<file path="src/rtl/sig_store_monitor_pkg.sv">
// Shared types and default addresses for the store monitor.
package sig_mon_pkg;

   typedef enum logic [1:0] {
      RUN    = 2'd0,
      DRAIN  = 2'd1,
      HALTED = 2'd2
   } sig_state_e;

   localparam logic [31:0] SIG_ADDR_DEF  = 32'h0000_0F00;
   localparam logic [31:0] HALT_ADDR_DEF = 32'hCAFE_BEEF;

endpackage

</file>
<file path="src/rtl/sig_store_monitor_if.sv">
// Store-traffic and signature-drain bus of the store monitor.
// master: core/host side, slave: the monitor.
interface sig_store_monitor_if #(
   parameter int DEPTH = 16
) ();
   localparam int CW = $clog2(DEPTH + 1);

   logic          st_en;
   logic [31:0]   st_addr;
   logic [31:0]   st_data;
   logic          sig_valid;
   logic [31:0]   sig_data;
   logic          sig_ready;
   logic          halt;
   logic          overflow;
   logic [CW-1:0] count;

   modport master (
      output st_en, st_addr, st_data, sig_ready,
      input  sig_valid, sig_data, halt, overflow, count
   );

   modport slave (
      input  st_en, st_addr, st_data, sig_ready,
      output sig_valid, sig_data, halt, overflow, count
   );
endinterface

</file>
<file path="src/rtl/sig_store_monitor_sync_fifo.sv">
// First-word fall-through FIFO with a separate occupancy counter.
// A push into a full FIFO is only accepted when a pop frees a slot in the same cycle.
module sync_fifo #(
   parameter int W     = 32,
   parameter int DEPTH = 16
) (
   input  logic                       clk,
   input  logic                       rst,
   input  logic                       i_push,
   input  logic                       i_pop,
   input  logic [W-1:0]               i_wdata,
   output logic [W-1:0]               o_rdata,
   output logic [$clog2(DEPTH+1)-1:0] o_count,
   output logic                       o_full,
   output logic                       o_empty
);
   localparam int PW = $clog2(DEPTH);
   localparam int CW = $clog2(DEPTH + 1);

   logic [W-1:0]  r_mem [DEPTH];
   logic [PW-1:0] r_wptr;
   logic [PW-1:0] r_rptr;
   logic [CW-1:0] r_count;
   logic          w_do_push;
   logic          w_do_pop;

   assign o_full    = (r_count == CW'(DEPTH));
   assign o_empty   = (r_count == '0);
   assign w_do_pop  = i_pop && !o_empty;
   assign w_do_push = i_push && (!o_full || w_do_pop);
   assign o_rdata   = r_mem[r_rptr];
   assign o_count   = r_count;

   // Storage write; contents need no reset since count gates visibility.
   always_ff @(posedge clk) begin
      if (w_do_push) r_mem[r_wptr] <= i_wdata;
   end

   // Pointers wrap modulo DEPTH (power of two); count moves only on unpaired push/pop.
   always_ff @(posedge clk) begin
      if (!rst) begin
         r_wptr  <= '0;
         r_rptr  <= '0;
         r_count <= '0;
      end else begin
         if (w_do_push) r_wptr <= r_wptr + PW'(1);
         if (w_do_pop)  r_rptr <= r_rptr + PW'(1);
         if (w_do_push && !w_do_pop)      r_count <= r_count + CW'(1);
         else if (w_do_pop && !w_do_push) r_count <= r_count - CW'(1);
      end
   end
endmodule

</file>
<file path="src/rtl/sig_store_monitor.sv">
// Store monitor: captures signature stores into a FIFO, drains them to the host,
// and runs the drain-then-halt end-of-test sequence on a halt store.
module sig_store_monitor
   import sig_mon_pkg::*;
#(
   parameter logic [31:0] SIG_ADDR  = SIG_ADDR_DEF,
   parameter logic [31:0] HALT_ADDR = HALT_ADDR_DEF,
   parameter int          DEPTH     = 16
) (
   input  logic               clk,
   input  logic               rst,
   sig_store_monitor_if.slave bus
);
   localparam int CW = $clog2(DEPTH + 1);

   localparam logic [1:0] ST_RUN    = RUN;
   localparam logic [1:0] ST_DRAIN  = DRAIN;
   localparam logic [1:0] ST_HALTED = HALTED;

   logic [1:0]    r_state;
   logic          r_ovf;
   logic          w_sig_hit;
   logic          w_halt_hit;
   logic          w_push;
   logic          w_pop;
   logic          w_valid;
   logic          w_full;
   logic          w_empty;
   logic [31:0]   w_rdata;
   logic [CW-1:0] w_count;

   assign w_sig_hit  = bus.st_en && (bus.st_addr == SIG_ADDR);
   assign w_halt_hit = bus.st_en && (bus.st_addr == HALT_ADDR);
   assign w_push     = (r_state == ST_RUN) && w_sig_hit;
   assign w_valid    = (r_state != ST_HALTED) && !w_empty;
   assign w_pop      = w_valid && bus.sig_ready;

   sync_fifo #(.W(32), .DEPTH(DEPTH)) u_fifo (
      .clk     (clk),
      .rst     (rst),
      .i_push  (w_push),
      .i_pop   (w_pop),
      .i_wdata (bus.st_data),
      .o_rdata (w_rdata),
      .o_count (w_count),
      .o_full  (w_full),
      .o_empty (w_empty)
   );

   // RUN -> DRAIN on a halt store; DRAIN -> HALTED once the FIFO is seen empty.
   always_ff @(posedge clk) begin
      if (!rst) begin
         r_state <= ST_RUN;
      end else begin
         case (r_state)
            ST_RUN:   if (w_halt_hit)       r_state <= ST_DRAIN;
            ST_DRAIN: if (w_count == '0)    r_state <= ST_HALTED;
            default:                        r_state <= ST_HALTED;
         endcase
      end
   end

   // Sticky drop flag: a signature push that found no free slot.
   always_ff @(posedge clk) begin
      if (!rst)                           r_ovf <= 1'b0;
      else if (w_push && w_full && !w_pop) r_ovf <= 1'b1;
   end

   assign bus.sig_valid = w_valid;
   assign bus.sig_data  = w_rdata;
   assign bus.halt      = (r_state == ST_HALTED);
   assign bus.overflow  = r_ovf;
   assign bus.count     = w_count;
endmodule

</file>
<file path="src/flat_wrapper.sv">
// flat-port wrapper written by rule: the top's interface ports become plain ports
module sig_store_monitor_flat import sig_mon_pkg::*;
#(
   parameter logic [31:0] SIG_ADDR  = SIG_ADDR_DEF,
   parameter logic [31:0] HALT_ADDR = HALT_ADDR_DEF,
   parameter int          DEPTH     = 16
)
  (clk, rst, bus_st_en, bus_st_addr, bus_st_data, bus_sig_ready, bus_sig_valid, bus_sig_data, bus_halt, bus_overflow, bus_count);
  sig_store_monitor_if #(.DEPTH(DEPTH)) bus_i ();
  input  logic clk;
  input  logic rst;
  input wire logic [$bits(bus_i.st_en)-1:0] bus_st_en;
  input wire logic [$bits(bus_i.st_addr)-1:0] bus_st_addr;
  input wire logic [$bits(bus_i.st_data)-1:0] bus_st_data;
  input wire logic [$bits(bus_i.sig_ready)-1:0] bus_sig_ready;
  output wire logic [$bits(bus_i.sig_valid)-1:0] bus_sig_valid;
  output wire logic [$bits(bus_i.sig_data)-1:0] bus_sig_data;
  output wire logic [$bits(bus_i.halt)-1:0] bus_halt;
  output wire logic [$bits(bus_i.overflow)-1:0] bus_overflow;
  output wire logic [$bits(bus_i.count)-1:0] bus_count;
  assign bus_i.st_en = bus_st_en;
  assign bus_i.st_addr = bus_st_addr;
  assign bus_i.st_data = bus_st_data;
  assign bus_i.sig_ready = bus_sig_ready;
  assign bus_sig_valid = bus_i.sig_valid;
  assign bus_sig_data = bus_i.sig_data;
  assign bus_halt = bus_i.halt;
  assign bus_overflow = bus_i.overflow;
  assign bus_count = bus_i.count;
  sig_store_monitor #(.SIG_ADDR(SIG_ADDR), .HALT_ADDR(HALT_ADDR), .DEPTH(DEPTH)) u_core (.clk(clk), .rst(rst), .bus(bus_i));
endmodule
</file>
<file path="config.mk">
export PLATFORM = ihp-sg13g2
export DESIGN_NAME = sig_store_monitor_flat
export DESIGN_NICKNAME = d
export VERILOG_FILES = /design/src/rtl/sig_store_monitor_pkg.sv /design/src/rtl/sig_store_monitor_if.sv /design/src/rtl/sig_store_monitor_sync_fifo.sv /design/src/rtl/sig_store_monitor.sv /design/src/flat_wrapper.sv
export SDC_FILE = /design/constraint.sdc
export NUM_CORES = 1
export LEC_CHECK = 0
export ABC_AREA = 0
export BUFFER_PORTS_ARGS = -buffer_cell sg13g2_buf_2
export CORE_MARGIN = 18
export CORE_UTILIZATION = 41
export DETAILED_ROUTE_END_ITERATION = 10
export REMOVE_ABC_BUFFERS = 1
export SYNTH_ARGS = -nofsm -noshare
export SYNTH_HDL_FRONTEND = slang
export SYNTH_HIERARCHICAL = 1
export SYNTH_SLANG_ARGS = --single-unit
</file>
<file path="constraint.sdc">
create_clock -name clk -period 3 [get_ports clk]
set_input_delay 0.75 -clock clk [delete_from_list [all_inputs] [get_ports clk]]
set_output_delay 0.75 -clock clk [all_outputs]
set_load 0.1 [all_outputs]
</file>
After elaboration in Yosys (flattened, before gate mapping)
Memory sizes are Yosys's and may differ from the RTL's. A register that Yosys moved wholly into a read port is not among the register bits.
Index checks and enable logic that the tools add are counted.
{ "classes": {"n_addsub": 4, "n_eq_ne": 8, "muxes": 9, "n_reduce_logical": 21} }
{ "ops": {"columns": ["op", "count"], "rows": [
  ["32-bit by 12-bit equality test with 1-bit output (second input constant)", 1],
  ["32-bit equality test (second input constant)", 1],
  ["1-bit logical AND", 11],
  ["5-bit two-way mux", 2],
  ["4-bit by 1-bit adder with 4-bit output (second input constant)", 2],
  ["4-bit two-way mux", 2],
  ["5-bit by 1-bit adder with 5-bit output (second input constant)", 1],
  ["5-bit equality test (second input constant)", 1],
  ["1-bit zero test", 5],
  ["5-bit zero test", 1],
  ["5-bit by 1-bit subtractor with 5-bit output (second input constant)", 1],
  ["2-bit two-way mux", 2],
  ["2-bit by 1-bit != test with 1-bit output (second input constant)", 2],
  ["2-bit case mux with 2 select lines", 1],
  ["2-bit by 1-bit equality test with 1-bit output (second input constant)", 1],
  ["2-bit equality test (second input constant)", 1],
  ["2-bit zero test", 1],
  ["1-bit two-way mux", 2],
  ["2-bit != test (second input constant)", 1],
  ["2-bit AND reduction", 1],
  ["2-bit nonzero test", 1],
  ["1-bit logical OR", 1]
]} }
{ "totals": {"reg_bits": 16, "ramBits": 512, "in_bits": 68, "output_inout_bits": 40, "wordCells": 48, "n_memories": 1} }
{ "mem_list": {"columns": ["memory", "depth", "width", "rd", "rd_ports_with_merged_regs", "write_ports", "line", "source"], "rows": [
  ["u_core.u_fifo.r_mem", 16, 32, 1, 1, 1, "sig_store_monitor_sync_fifo.sv:20", "logic [W-1:0] r_mem [DEPTH];"]
]} }

Logic depth before layout (Yosys ltp)
Gate-level depths: netlist (run 1).
{ "logic_depth": {"ltp_word": 11, "depth_mapped": 16, "mapped_depth_nobuf": 10} }

Modules after synthesis
Netlist (run 1), hierarchy kept.
{ "by_module_without_submodules": {"columns": ["module", "instances", "cells_each", "area_per_inst_um2", "seq_area_each_um2"], "rows": [
  ["sync_fifo", 1, 1485, 44483.6, 25915.1],
  ["sig_store_monitor", 1, 45, 593.3, 147.0]
]} }

Worst setup path after synthesis (run 1)
No wires, ideal clock.
{ "synth_path": {"path_type": "register to output", "start": "register u_core.u_fifo.r_count[3] (netlist: u_core/u_fifo/o_count[3])", "end": "output bus_sig_valid", "arrival_ps": 1613, "required_ps": 2250, "setup_slack_ps": 637, "path_stages_with_launch": 7, "n_path_buf": 2, "cell_sequence": "dfrbpq_1 buf_4 or4_1 or2_1 buf_1 inv_1 nor2_1"} }
{ "synth_between": {"elab_chain_cells": 3} }
{ "synth_lines": {"columns": ["item", "line", "source"], "rows": [
  ["start, declared", "sig_store_monitor_sync_fifo.sv:23", "logic [CW-1:0] r_count;"],
  ["start signal, assigned", "sig_store_monitor_sync_fifo.sv:48", "if (w_do_push && !w_do_pop) r_count <= r_count + CW'(1);"],
  ["start signal, assigned", "sig_store_monitor_sync_fifo.sv:49", "else if (w_do_pop && !w_do_push) r_count <= r_count - CW'(1);"],
  ["5-bit zero test", "sig_store_monitor_sync_fifo.sv:28", "assign o_empty = (r_count == '0);"],
  ["named net u_core.w_empty", "sig_store_monitor.sv:28", "logic w_empty;"],
  ["1-bit zero test", "sig_store_monitor.sv:35", "assign w_valid = (r_state != ST_HALTED) && !w_empty;"],
  ["1-bit logical AND", "sig_store_monitor.sv:35", null],
  ["end, declared", "flat_wrapper.sv:16", "output wire logic [$bits(bus_i.sig_valid)-1:0] bus_sig_valid;"]
]} }
The timed path passes the listed nets, and every way through them passes these cells.

==> results of run 1 <==
## worst max-delay path: cells and delay by family, from the launching register on
kind	cells	cell delay, ns
buf+inv	3	0.75
flops	1	0.34
mux	2	0.53
## Yosys cell counts, types with 5 or more instances
cell type  number  area, µm²
a21oi_1         6       54.4
buf_1         100        726
buf_2          29        263
buf_4          15        218
buf_8          37        873
dfrbpq_1      532      26100
inv_1           9       49.0
mux2_1        513       9310
mux4_1        160       6100
nand2_1        20        145
nand2b_1        5       45.4
nand3_1        11       99.8
nand4_1         7       76.2
nor2_1         21        152
nor2b_1         9       81.6
nor4_2          6        131
o21ai_1         6       54.4
xor2_1          5       72.6
## routing by layer
metal	part of all wire, %	track usage [%]	up-vias
Metal1	-	-	7241
Metal2	51	17.4	6390
Metal3	48	13.5	67
Metal4	0.60	0	0
Metal5	0	0	-
## state kept, by name (all words and copies together), names as in the netlist, named ones only
register / count
u_core/bus.overflow: 1
u_core/r_state: 2
u_core/u_fifo/o_count: 5
u_core/u_fifo/r_mem: 512
u_core/u_fifo/r_rptr: 4
u_core/u_fifo/r_wptr: 4
## kinds of logic after synthesis
kind of cell	Yosys count
other cells	2
simple gates	103
buf+inv	193
mux	673
flops	532
xor+xnor	9
compound gates	18
## layout make-up
cell class,instances,area share (%)
Timing Repair Buffer,332,5.28
Sequential cell,532,48.3
Multi-Input combinational cell,803,31.0
Clock inverter,1,0.0202
Tie cell,532,7.15
Inverter,9,0.0908
Clock buffer,97,8.15
## metrics by stage
step	hold slack (ns)	utilization [%]
2_1_floorplan	0.282	-
3_3_place_gp	0.278	45.5
3_5_place_dp	0.287	45.5
4_1_cts	0.294	49.5
5_1_grt	0.301	49.5
6_report	0.287	49.5
## power groups by stage
stage	combinational [µW]	clock [µW]	sequential (µW)
3_3_place_gp	177	0	9690
6_report	191	6930	9610
4_1_cts	180	6980	9610
2_1_floorplan	70.8	0	9690
3_5_place_dp	180	0	9690
5_1_grt	221	7230	9610
## layout by cell type (no fill, tap or decap), types with 11 or more instances in the layout
cell | Yosys | routed
nor2_1 | 21 | 21
buf_2 | 29 | 168
nand2_1 | 20 | 20
mux4_1 | 160 | 160
mux2_1 | 513 | 513
buf_16 | 3 | 97
dfrbpq_1 | 532 | 532
buf_1 | 100 | 148
nand3_1 | 11 | 11
tiehi | 2 | 532
buf_4 | 15 | 14
## how the worst max path moves through the flow
stage                            endpoint  cells past startpoint
5_1_grt                  bus_sig_data[20]                      7
2_1_floorplan             bus_sig_data[0]                      2
6_report                  bus_sig_data[7]                      5
3_3_place_gp    u_core/u_fifo/r_mem[1][5]                     10
4_1_cts                  bus_sig_data[26]                      6
3_5_place_dp   u_core/u_fifo/r_mem[1][29]                     10
==> flow_summary.json, run 1 <==
{
  "status": "finished with violations",
  "violations": "fanout limit",
  "grt_usage_pct": 7.64,
  "antenna_cells": 0,
  "r2r_start": "u_core/u_fifo/o_count[3]",
  "synth.avg_cell_area_um2": 29.5,
  "drive_gt1_share_pct": 12.6,
  "layoutNonFillerInstCount": 2306,
  "cp_slowest_cell": "dfrbpq_1",
  "num_rows": 87,
  "first_global_vias": 15800,
  "antenna_found_initial": 0,
  "drv_cap": 0,
  "critPathMaxStageDelay_ns": 0.34,
  "vdd_drop_max_mv": 3.59,
  "num_vias": 13700,
  "final_cell_area_um2": 54000,
  "drt_iter0_markers": 475,
  "rr_worst_depth": 11,
  "synth-simple-area-share_pct": 2.24,
  "holdPathEnd": "u_core/bus.overflow",
  "p_seq_share_pct": 57.5,
  "final.period_utilization_pct": 89.9,
  "finalSetupTns_ns": 0,
  "hold_depth": 2,
  "synth_xor_area_share_pct": 0.290,
  "clk_latency_ns": 0.33,
  "worst_slack_ns": 0.302,
  "ant_nets": 0,
  "min_path_type": "register to register",
  "drv_fanout": 1,
  "die_area_um2": 135000,
  "cts_buffers": 84,
  "leakage_uw": 3.83,
  "tap_cells": 0,
  "synth.mux.area_fraction_pct": 34.2,
  "dpl.cell_count": 2208,
  "htreeDepth": 4,
  "switching_power_uw": 2380,
  "fin_skew_ns": 0.00521,
  "worst_r2r_endpoint": "u_core/u_fifo/r_mem[1][26]",
  "routed_wl_um": 79800,
  "reg2reg_slack_ns": 0.62,
  "routed-wl-metal3_um": 38600,
  "io_buffers": 107,
  "setup_violations": 0,
  "cts_tree": "done",
  "yosysSeqAreaShare_pct": 57.8,
  "gp_congestion": 0.542,
  "swShare_pct": 14.2,
  "multiInputGateArea_um2": 16700,
  "drv_slew": 0,
  "ios": 108,
  "worstHoldStart": "u_core/bus.overflow",
  "required_ns": 2.25,
  "synth-main-ff-cell": "dfrbpq_1",
  "total_power_uw": 16700,
  "wl_metal2_um": 40800,
  "worst_slew_pin_slew_ns": 0.432,
  "clockRootBuffer": "buf_16",
  "yosysWarnings": 5,
  "post-place-ws_ns": 0.0841,
  "grt_overflow": 0,
  "hold_violations": 0,
  "max_freq_mhz": 371,
  "first_pass_iters": 4,
  "cts_resized": 0,
  "critPathCaptureType": "output pin",
  "netlist_instances": 1530,
  "cts_buffer_depth": 3,
  "period_needed_ns": 2.70,
  "pwr_density_cell_nw_per_um2": 310,
  "synth_cell_type_count": 35,
  "dr_wl_metal4_um": 476,
  "crit_chain": "buf_1, buf_1, mux4_1, mux4_1, buf_2",
  "hold_buffers": 0,
  "p_clk_share_pct": 41.4,
  "routed_via_density": 5.94,
  "dp_hpwl_um": 58900,
  "final_nets": 2362,
  "routedWlPerCell_um": 34.6,
  "arrival_ns": 1.95,
  "die_h_um": 368,
  "critPathKind": "register to output pin",
  "rsz0062_at_grt": "no",
  "combPwrFrac_pct": 1.1,
  "clkSinkCount": 532,
  "cts.clk_slew.worst_paths_ns": 0.02,
  "grt_start_max_net_pins": 17,
  "grt_first_pass_wirelength_um": 120000,
  "cp-start-kind": "register",
  "core_um2": 109000,
  "intPower_uw": 14300,
  "drc": 0,
  "synth-compound-area-share_pct": 0.423,
  "cts_setup_buffers": 0,
  "nFillCells": 5657,
  "area_delta_synth_final_pct": 19.7,
  "synth_comb_area_leader": "multiplexers",
  "relSlewSlack_pct": 82.8,
  "synth.ff_latch_count": 532,
  "regArea_um2": 26100,
  "die_w_um": 368,
  "crit_fanout": 7,
  "start_util_pct": 41.4,
  "place_area_um2": 49600,
  "syn_area_um2": 45100
}
Power figures use the tool's default switching activity.
==> inputs of run 2 (changes only) <==
--- a/config.mk
+++ b/config.mk
@@ -11,6 +11,7 @@
 export CORE_UTILIZATION = 41
 export DETAILED_ROUTE_END_ITERATION = 10
 export REMOVE_ABC_BUFFERS = 1
+export SETUP_SLACK_MARGIN = 0.5
 export SYNTH_ARGS = -nofsm -noshare
 export SYNTH_HDL_FRONTEND = slang
 export SYNTH_HIERARCHICAL = 1
==> run 2 against run 1 <==
Net effect:
- the run still ends with fanout limit unresolved
- clock skew barely moved
- critical endpoint is now u_core/u_fifo/r_mem[5][18]
- global-route usage is essentially flat
- first-iteration DRC count fell by 8.4%
==> flow_summary.json, run 2 (same netlist as run 1, synthesis figures left out) <==
{
  "status": "finished with violations",
  "violations": "fanout limit",
  "post-place-ws_ns": 0.0841,
  "start_util_pct": 41.4,
  "vdd_drop_max_mv": 3.60,
  "critPathKind": "input port to register",
  "drv_fanout": 1,
  "tap_cells": 0,
  "rsz0062_at_grt": "yes",
  "cts_buffers": 84,
  "routed_via_density": 5.96,
  "worst_r2r_endpoint": "u_core/u_fifo/r_mem[5][18]",
  "die_h_um": 368,
  "cts_tree": "done",
  "largest_register_ffs": 512,
  "holdPathEnd": "u_core/bus.overflow",
  "final_common_cell": "tiehi",
  "grt_overflow": 0,
  "hold_depth": 2,
  "utilization_pct": 49.9,
  "r2r_start": "u_core/u_fifo/o_count[3]",
  "final_nets": 2362,
  "antenna_found_initial": 0,
  "pwr_density_cell_nw_per_um2": 308,
  "drc": 0,
  "cp-start-kind": "input port",
  "required_ns": 3.21,
  "grt_first_pass_wirelength_um": 121000,
  "num_rows": 87,
  "ios": 108,
  "crit_fanout": 6,
  "whs_ns": 0.288,
  "setup_violations": 0,
  "dpl.cell_count": 2208,
  "grt_start_max_net_pins": 17,
  "drt_iter0_markers": 435,
  "finalSetupTns_ns": 0,
  "htreeDepth": 4,
  "routed-wl-metal3_um": 38600,
  "clkSinkCount": 532,
  "worst_slack_ns": 0.564,
  "rr_worst_depth": 11,
  "gp_congestion": 0.542,
  "period_needed_ns": 2.44,
  "clockRootBuffer": "buf_16",
  "final.period_utilization_pct": 81.2,
  "num_vias": 13700,
  "fin_skew_ns": 0.00539,
  "max_freq_mhz": 411,
  "worst_slew_pin_slew_ns": 0.400,
  "critPathCaptureType": "register",
  "arrival_ns": 2.64,
  "relSlewSlack_pct": 84.0,
  "first_global_vias": 15800,
  "die_w_um": 368,
  "leakage_uw": 3.81,
  "clk_latency_ns": 0.33,
  "area_delta_synth_final_pct": 20.5,
  "first_pass_iters": 4,
  "worstHoldStart": "u_core/bus.overflow",
  "layout_common_cells": "tiehi (532), dfrbpq_1 (530), mux2_1 (513)",
  "drv_slew": 0,
  "highest_layer": "Metal5",
  "io_buffers": 107,
  "drive_gt1_share_pct": 13.7,
  "antenna_cells": 0,
  "dr_wl_metal4_um": 581,
  "drv_cap": 0,
  "core_um2": 109000,
  "routed_wl_um": 79900,
  "ant_nets": 0,
  "routedWlPerCell_um": 34.6,
  "layoutNonFillerInstCount": 2306,
  "grt_usage_pct": 7.65,
  "hold_buffers": 0,
  "largest_register": "u_core/u_fifo/r_mem",
  "cts.clk_slew.worst_paths_ns": 0.02,
  "hold_violations": 0,
  "wl_metal2_um": 40700,
  "dp_hpwl_um": 58900,
  "cts_buffer_depth": 3,
  "die_area_um2": 135000,
  "min_path_type": "register to register",
  "reg2reg_slack_ns": 0.69
}
## run 2: worst max-delay path by stage
stage | from | endpoint | slack (ns) | depth (start not counted)
finish | bus_st_addr[6] | u_core/u_fifo/r_mem[5][18] | 0.56 | 10
global route | register | bus_sig_data[27] | 0.47 | 4
CTS | register | bus_sig_data[26] | 0.44 | 6
floorplan | register | bus_sig_data[0] | -1.98 | 2
global placement | bus_st_addr[6] | u_core/u_fifo/r_mem[1][5] | 0.10 | 10
detailed placement | bus_st_addr[6] | u_core/u_fifo/r_mem[1][29] | 0.08 | 10
## run 2: through the flow
stage	power [µW]	instance area, µm²
floorplan	9760	46700
global placement	9870	49600
detailed placement	9870	49600
CTS	16800	54200
global route	17100	54300
finish	16700	54300
## run 2: timing repair
| item | in CTS | in global routing |
|---|---|---|
| gates resized for setup | 47 | 27 |
| gates cloned | 0 | 0 |
| endpoints found under the setup margin | 63 | 184 |
| setup buffers | 0 | 0 |
## run 2: metal layers
metal / vias up / track usage (%)
Metal1: 7242 / -
Metal2: 6411 / 17.4
Metal3: 88 / 13.5
Metal4: 2 / 0
Metal5: - / 0
## run 2: worst max-delay path: stages
cell and delay [ns]:
buf_2 0.06, or4_1 0.21, nor4_2 0.10, nand4_1 0.18
nor2_2 0.17, nand2_1 0.12, nor3_2 0.23, nand2_1 0.35
buf_1 0.28, mux2_1 0.18
## run 2: area by class of cell
type	instances	area, µm²
fillers	5642	54600
multi-input cells	803	16800
clock inverters	1	10.9
inverters	9	49.0
flip-flops and latches	532	26100
tie cells	532	3860
repair buffers	332	3160
clock buffers	97	4400
## run 2: where the power goes
group	switching, µW	total [µW]	internal [µW]
registers	0.00000132	9610	9610
logic	153	191	38.0
clock network	2230	6920	4690
total	2380	16700	14300
==> inputs of run 3 (changes only) <==
==> constraint.sdc (replaced) <==
create_clock -name clk -period 2.5 [get_ports clk]
set_input_delay 0.625 -clock clk [delete_from_list [all_inputs] [get_ports clk]]
set_output_delay 0.625 -clock clk [all_outputs]
set_load 0.1 [all_outputs]
==> run 3 against run 2 <==
Net effect:
- the run still ends with fanout limit unresolved
- register-to-register slack lost 0.05 ns
- non-clock buffer count is 113 higher
- die area stayed put
- total power increased by 20%
- cell count grew 4.9%
- sequential share of layout area shrank 3.6 points
- clock power grew 20%
- utilization up 4.1 points
- highest routed layer is now Metal4
==> flow_summary.json, run 3 (same netlist as run 1, synthesis figures left out) <==
{
  "htreeDepth": 4,
  "drv_cap": 0,
  "layout_common_cells": "tiehi (532), dfrbpq_1 (526), mux2_1 (513)",
  "ios": 108,
  "relSlewSlack_pct": 86.1,
  "cts_tree": "done",
  "ant_nets": 0,
  "hold_depth": 2,
  "leakage_uw": 3.66,
  "rr_worst_depth": 13,
  "hold_violations": 0,
  "grt_first_pass_wirelength_um": 121000,
  "holdPathEnd": "u_core/bus.overflow",
  "r2r_start": "u_core/u_fifo/o_count[3]",
  "routed_via_density": 5.83,
  "io_buffers": 107,
  "cts_buffer_depth": 3,
  "drc": 0,
  "period_needed_ns": 2.11,
  "min_path_type": "register to register",
  "largest_register_ffs": 512,
  "routedWlPerCell_um": 33.9,
  "arrival_ns": 1.49,
  "largest_register": "u_core/u_fifo/r_mem",
  "required_ns": 1.88,
  "antenna_found_initial": 0,
  "post-place-ws_ns": -0.0202,
  "clk_latency_ns": 0.35,
  "die_h_um": 368,
  "critPathCaptureType": "output pin",
  "grt_usage_pct": 7.73,
  "worst_slack_ns": 0.388,
  "finalSetupTns_ns": 0,
  "num_rows": 87,
  "final_common_cell": "tiehi",
  "final.period_utilization_pct": 84.5,
  "gp_congestion": 0.540,
  "clkSinkCount": 532,
  "worstHoldStart": "u_core/bus.overflow",
  "drive_gt1_share_pct": 17.3,
  "cts_buffers": 84,
  "reg2reg_slack_ns": 0.64,
  "die_area_um2": 135000,
  "first_pass_iters": 4,
  "status": "finished with violations",
  "violations": "fanout limit",
  "drv_fanout": 1,
  "tap_cells": 0,
  "area_delta_synth_final_pct": 30.4,
  "final_nets": 2475,
  "core_um2": 109000,
  "crit_fanout": 7,
  "rsz0062_at_grt": "yes",
  "grt_start_max_net_pins": 17,
  "max_freq_mhz": 474,
  "place_area_um2": 50900,
  "antenna_cells": 0,
  "clockRootBuffer": "buf_16",
  "worst_r2r_endpoint": "u_core/u_fifo/r_mem[9][2]",
  "vdd_drop_max_mv": 4.99,
  "start_util_pct": 41.4,
  "fin_skew_ns": 0.0245,
  "worst_slew_pin_slew_ns": 0.348,
  "drt_iter0_markers": 495,
  "grt_overflow": 0,
  "critPathKind": "register to output pin",
  "pwr_density_cell_nw_per_um2": 342,
  "cp-start-kind": "register",
  "drv_slew": 0,
  "dp_hpwl_um": 59100,
  "num_vias": 14100,
  "die_w_um": 368,
  "routed_wl_um": 81900,
  "first_global_vias": 15700,
  "final_cell_area_um2": 58800,
  "cts.clk_slew.worst_paths_ns": 0.03,
  "setup_violations": 0
}
-- run 3: changes by cell type in the layout (fill, tap and decap cells not counted), sizes merged --
cell / previous run / this run
buf: 429 / 542
-- run 3: repair_timing --
| action | 4_1_cts | 5_1_grt |
|---|---|---|
| endpoints found under the setup margin | 378 | 435 |
| pin swaps | 8 | 11 |
| setup buffers | 38 | 61 |
| hold buffers | 0 | 0 |
| gates resized for setup | 198 | 98 |
-- run 3: where the power goes --
part	internal [µW]	switching, µW
logic	49.1	184
clock network	5630	2670
registers	11500	0.00000154
-- run 3: final cells by class --
type,instances,area (µm²)
sequential,532,26100
timing repair buffer,445,7590
clock inverter,1,10.9
fill,5320,50200
multi-input combinational,803,16800
inverter,9,52.6
tie,532,3860
clock buffer,97,4400
-- run 3: critical path, stage by stage, from the launching register on --
cell      delay (ns)
dfrbpq_2        0.20
buf_8           0.10
buf_1           0.09
buf_8           0.08
mux4_1          0.26
mux4_1          0.28
buf_8           0.14
-- run 3: layer usage --
layer | vias to the layer above | GRT usage, % | wire (µm)
Metal1 | 7499 | - | -
Metal2 | 6491 | 17.7 | 42300
Metal3 | 113 | 13.6 | 38800
Metal4 | 0 | 0.0310 | 714
Metal5 | - | 0 | 0
-- run 3: worst max path at each step --
stage | from | endpoint | slack (ns) | cells past startpoint
3_5_place_dp | bus_st_addr[13] | u_core/u_fifo/r_mem[12][3] | -0.02 | 11
4_1_cts | register | bus_sig_data[3] | 0.30 | 6
6_report | register | bus_sig_data[22] | 0.39 | 6
2_1_floorplan | register | bus_sig_data[0] | -2.35 | 2
3_3_place_gp | bus_st_addr[6] | u_core/u_fifo/r_mem[12][3] | 0.009 | 11
5_1_grt | register | bus_sig_data[16] | 0.27 | 6
-- run 3: per-stage QoR --
step           utilization, %  hold slack (ns)  power [µW]  instances
3_3_place_gp             46.7            0.271       11800       2222
3_5_place_dp             46.7            0.287       11800       2222
6_report                 53.9            0.288       20100       2419
2_1_floorplan               -            0.282       11700       1876
4_1_cts                  52.6            0.294       20100       2358
5_1_grt                  53.9            0.254       20500       2419
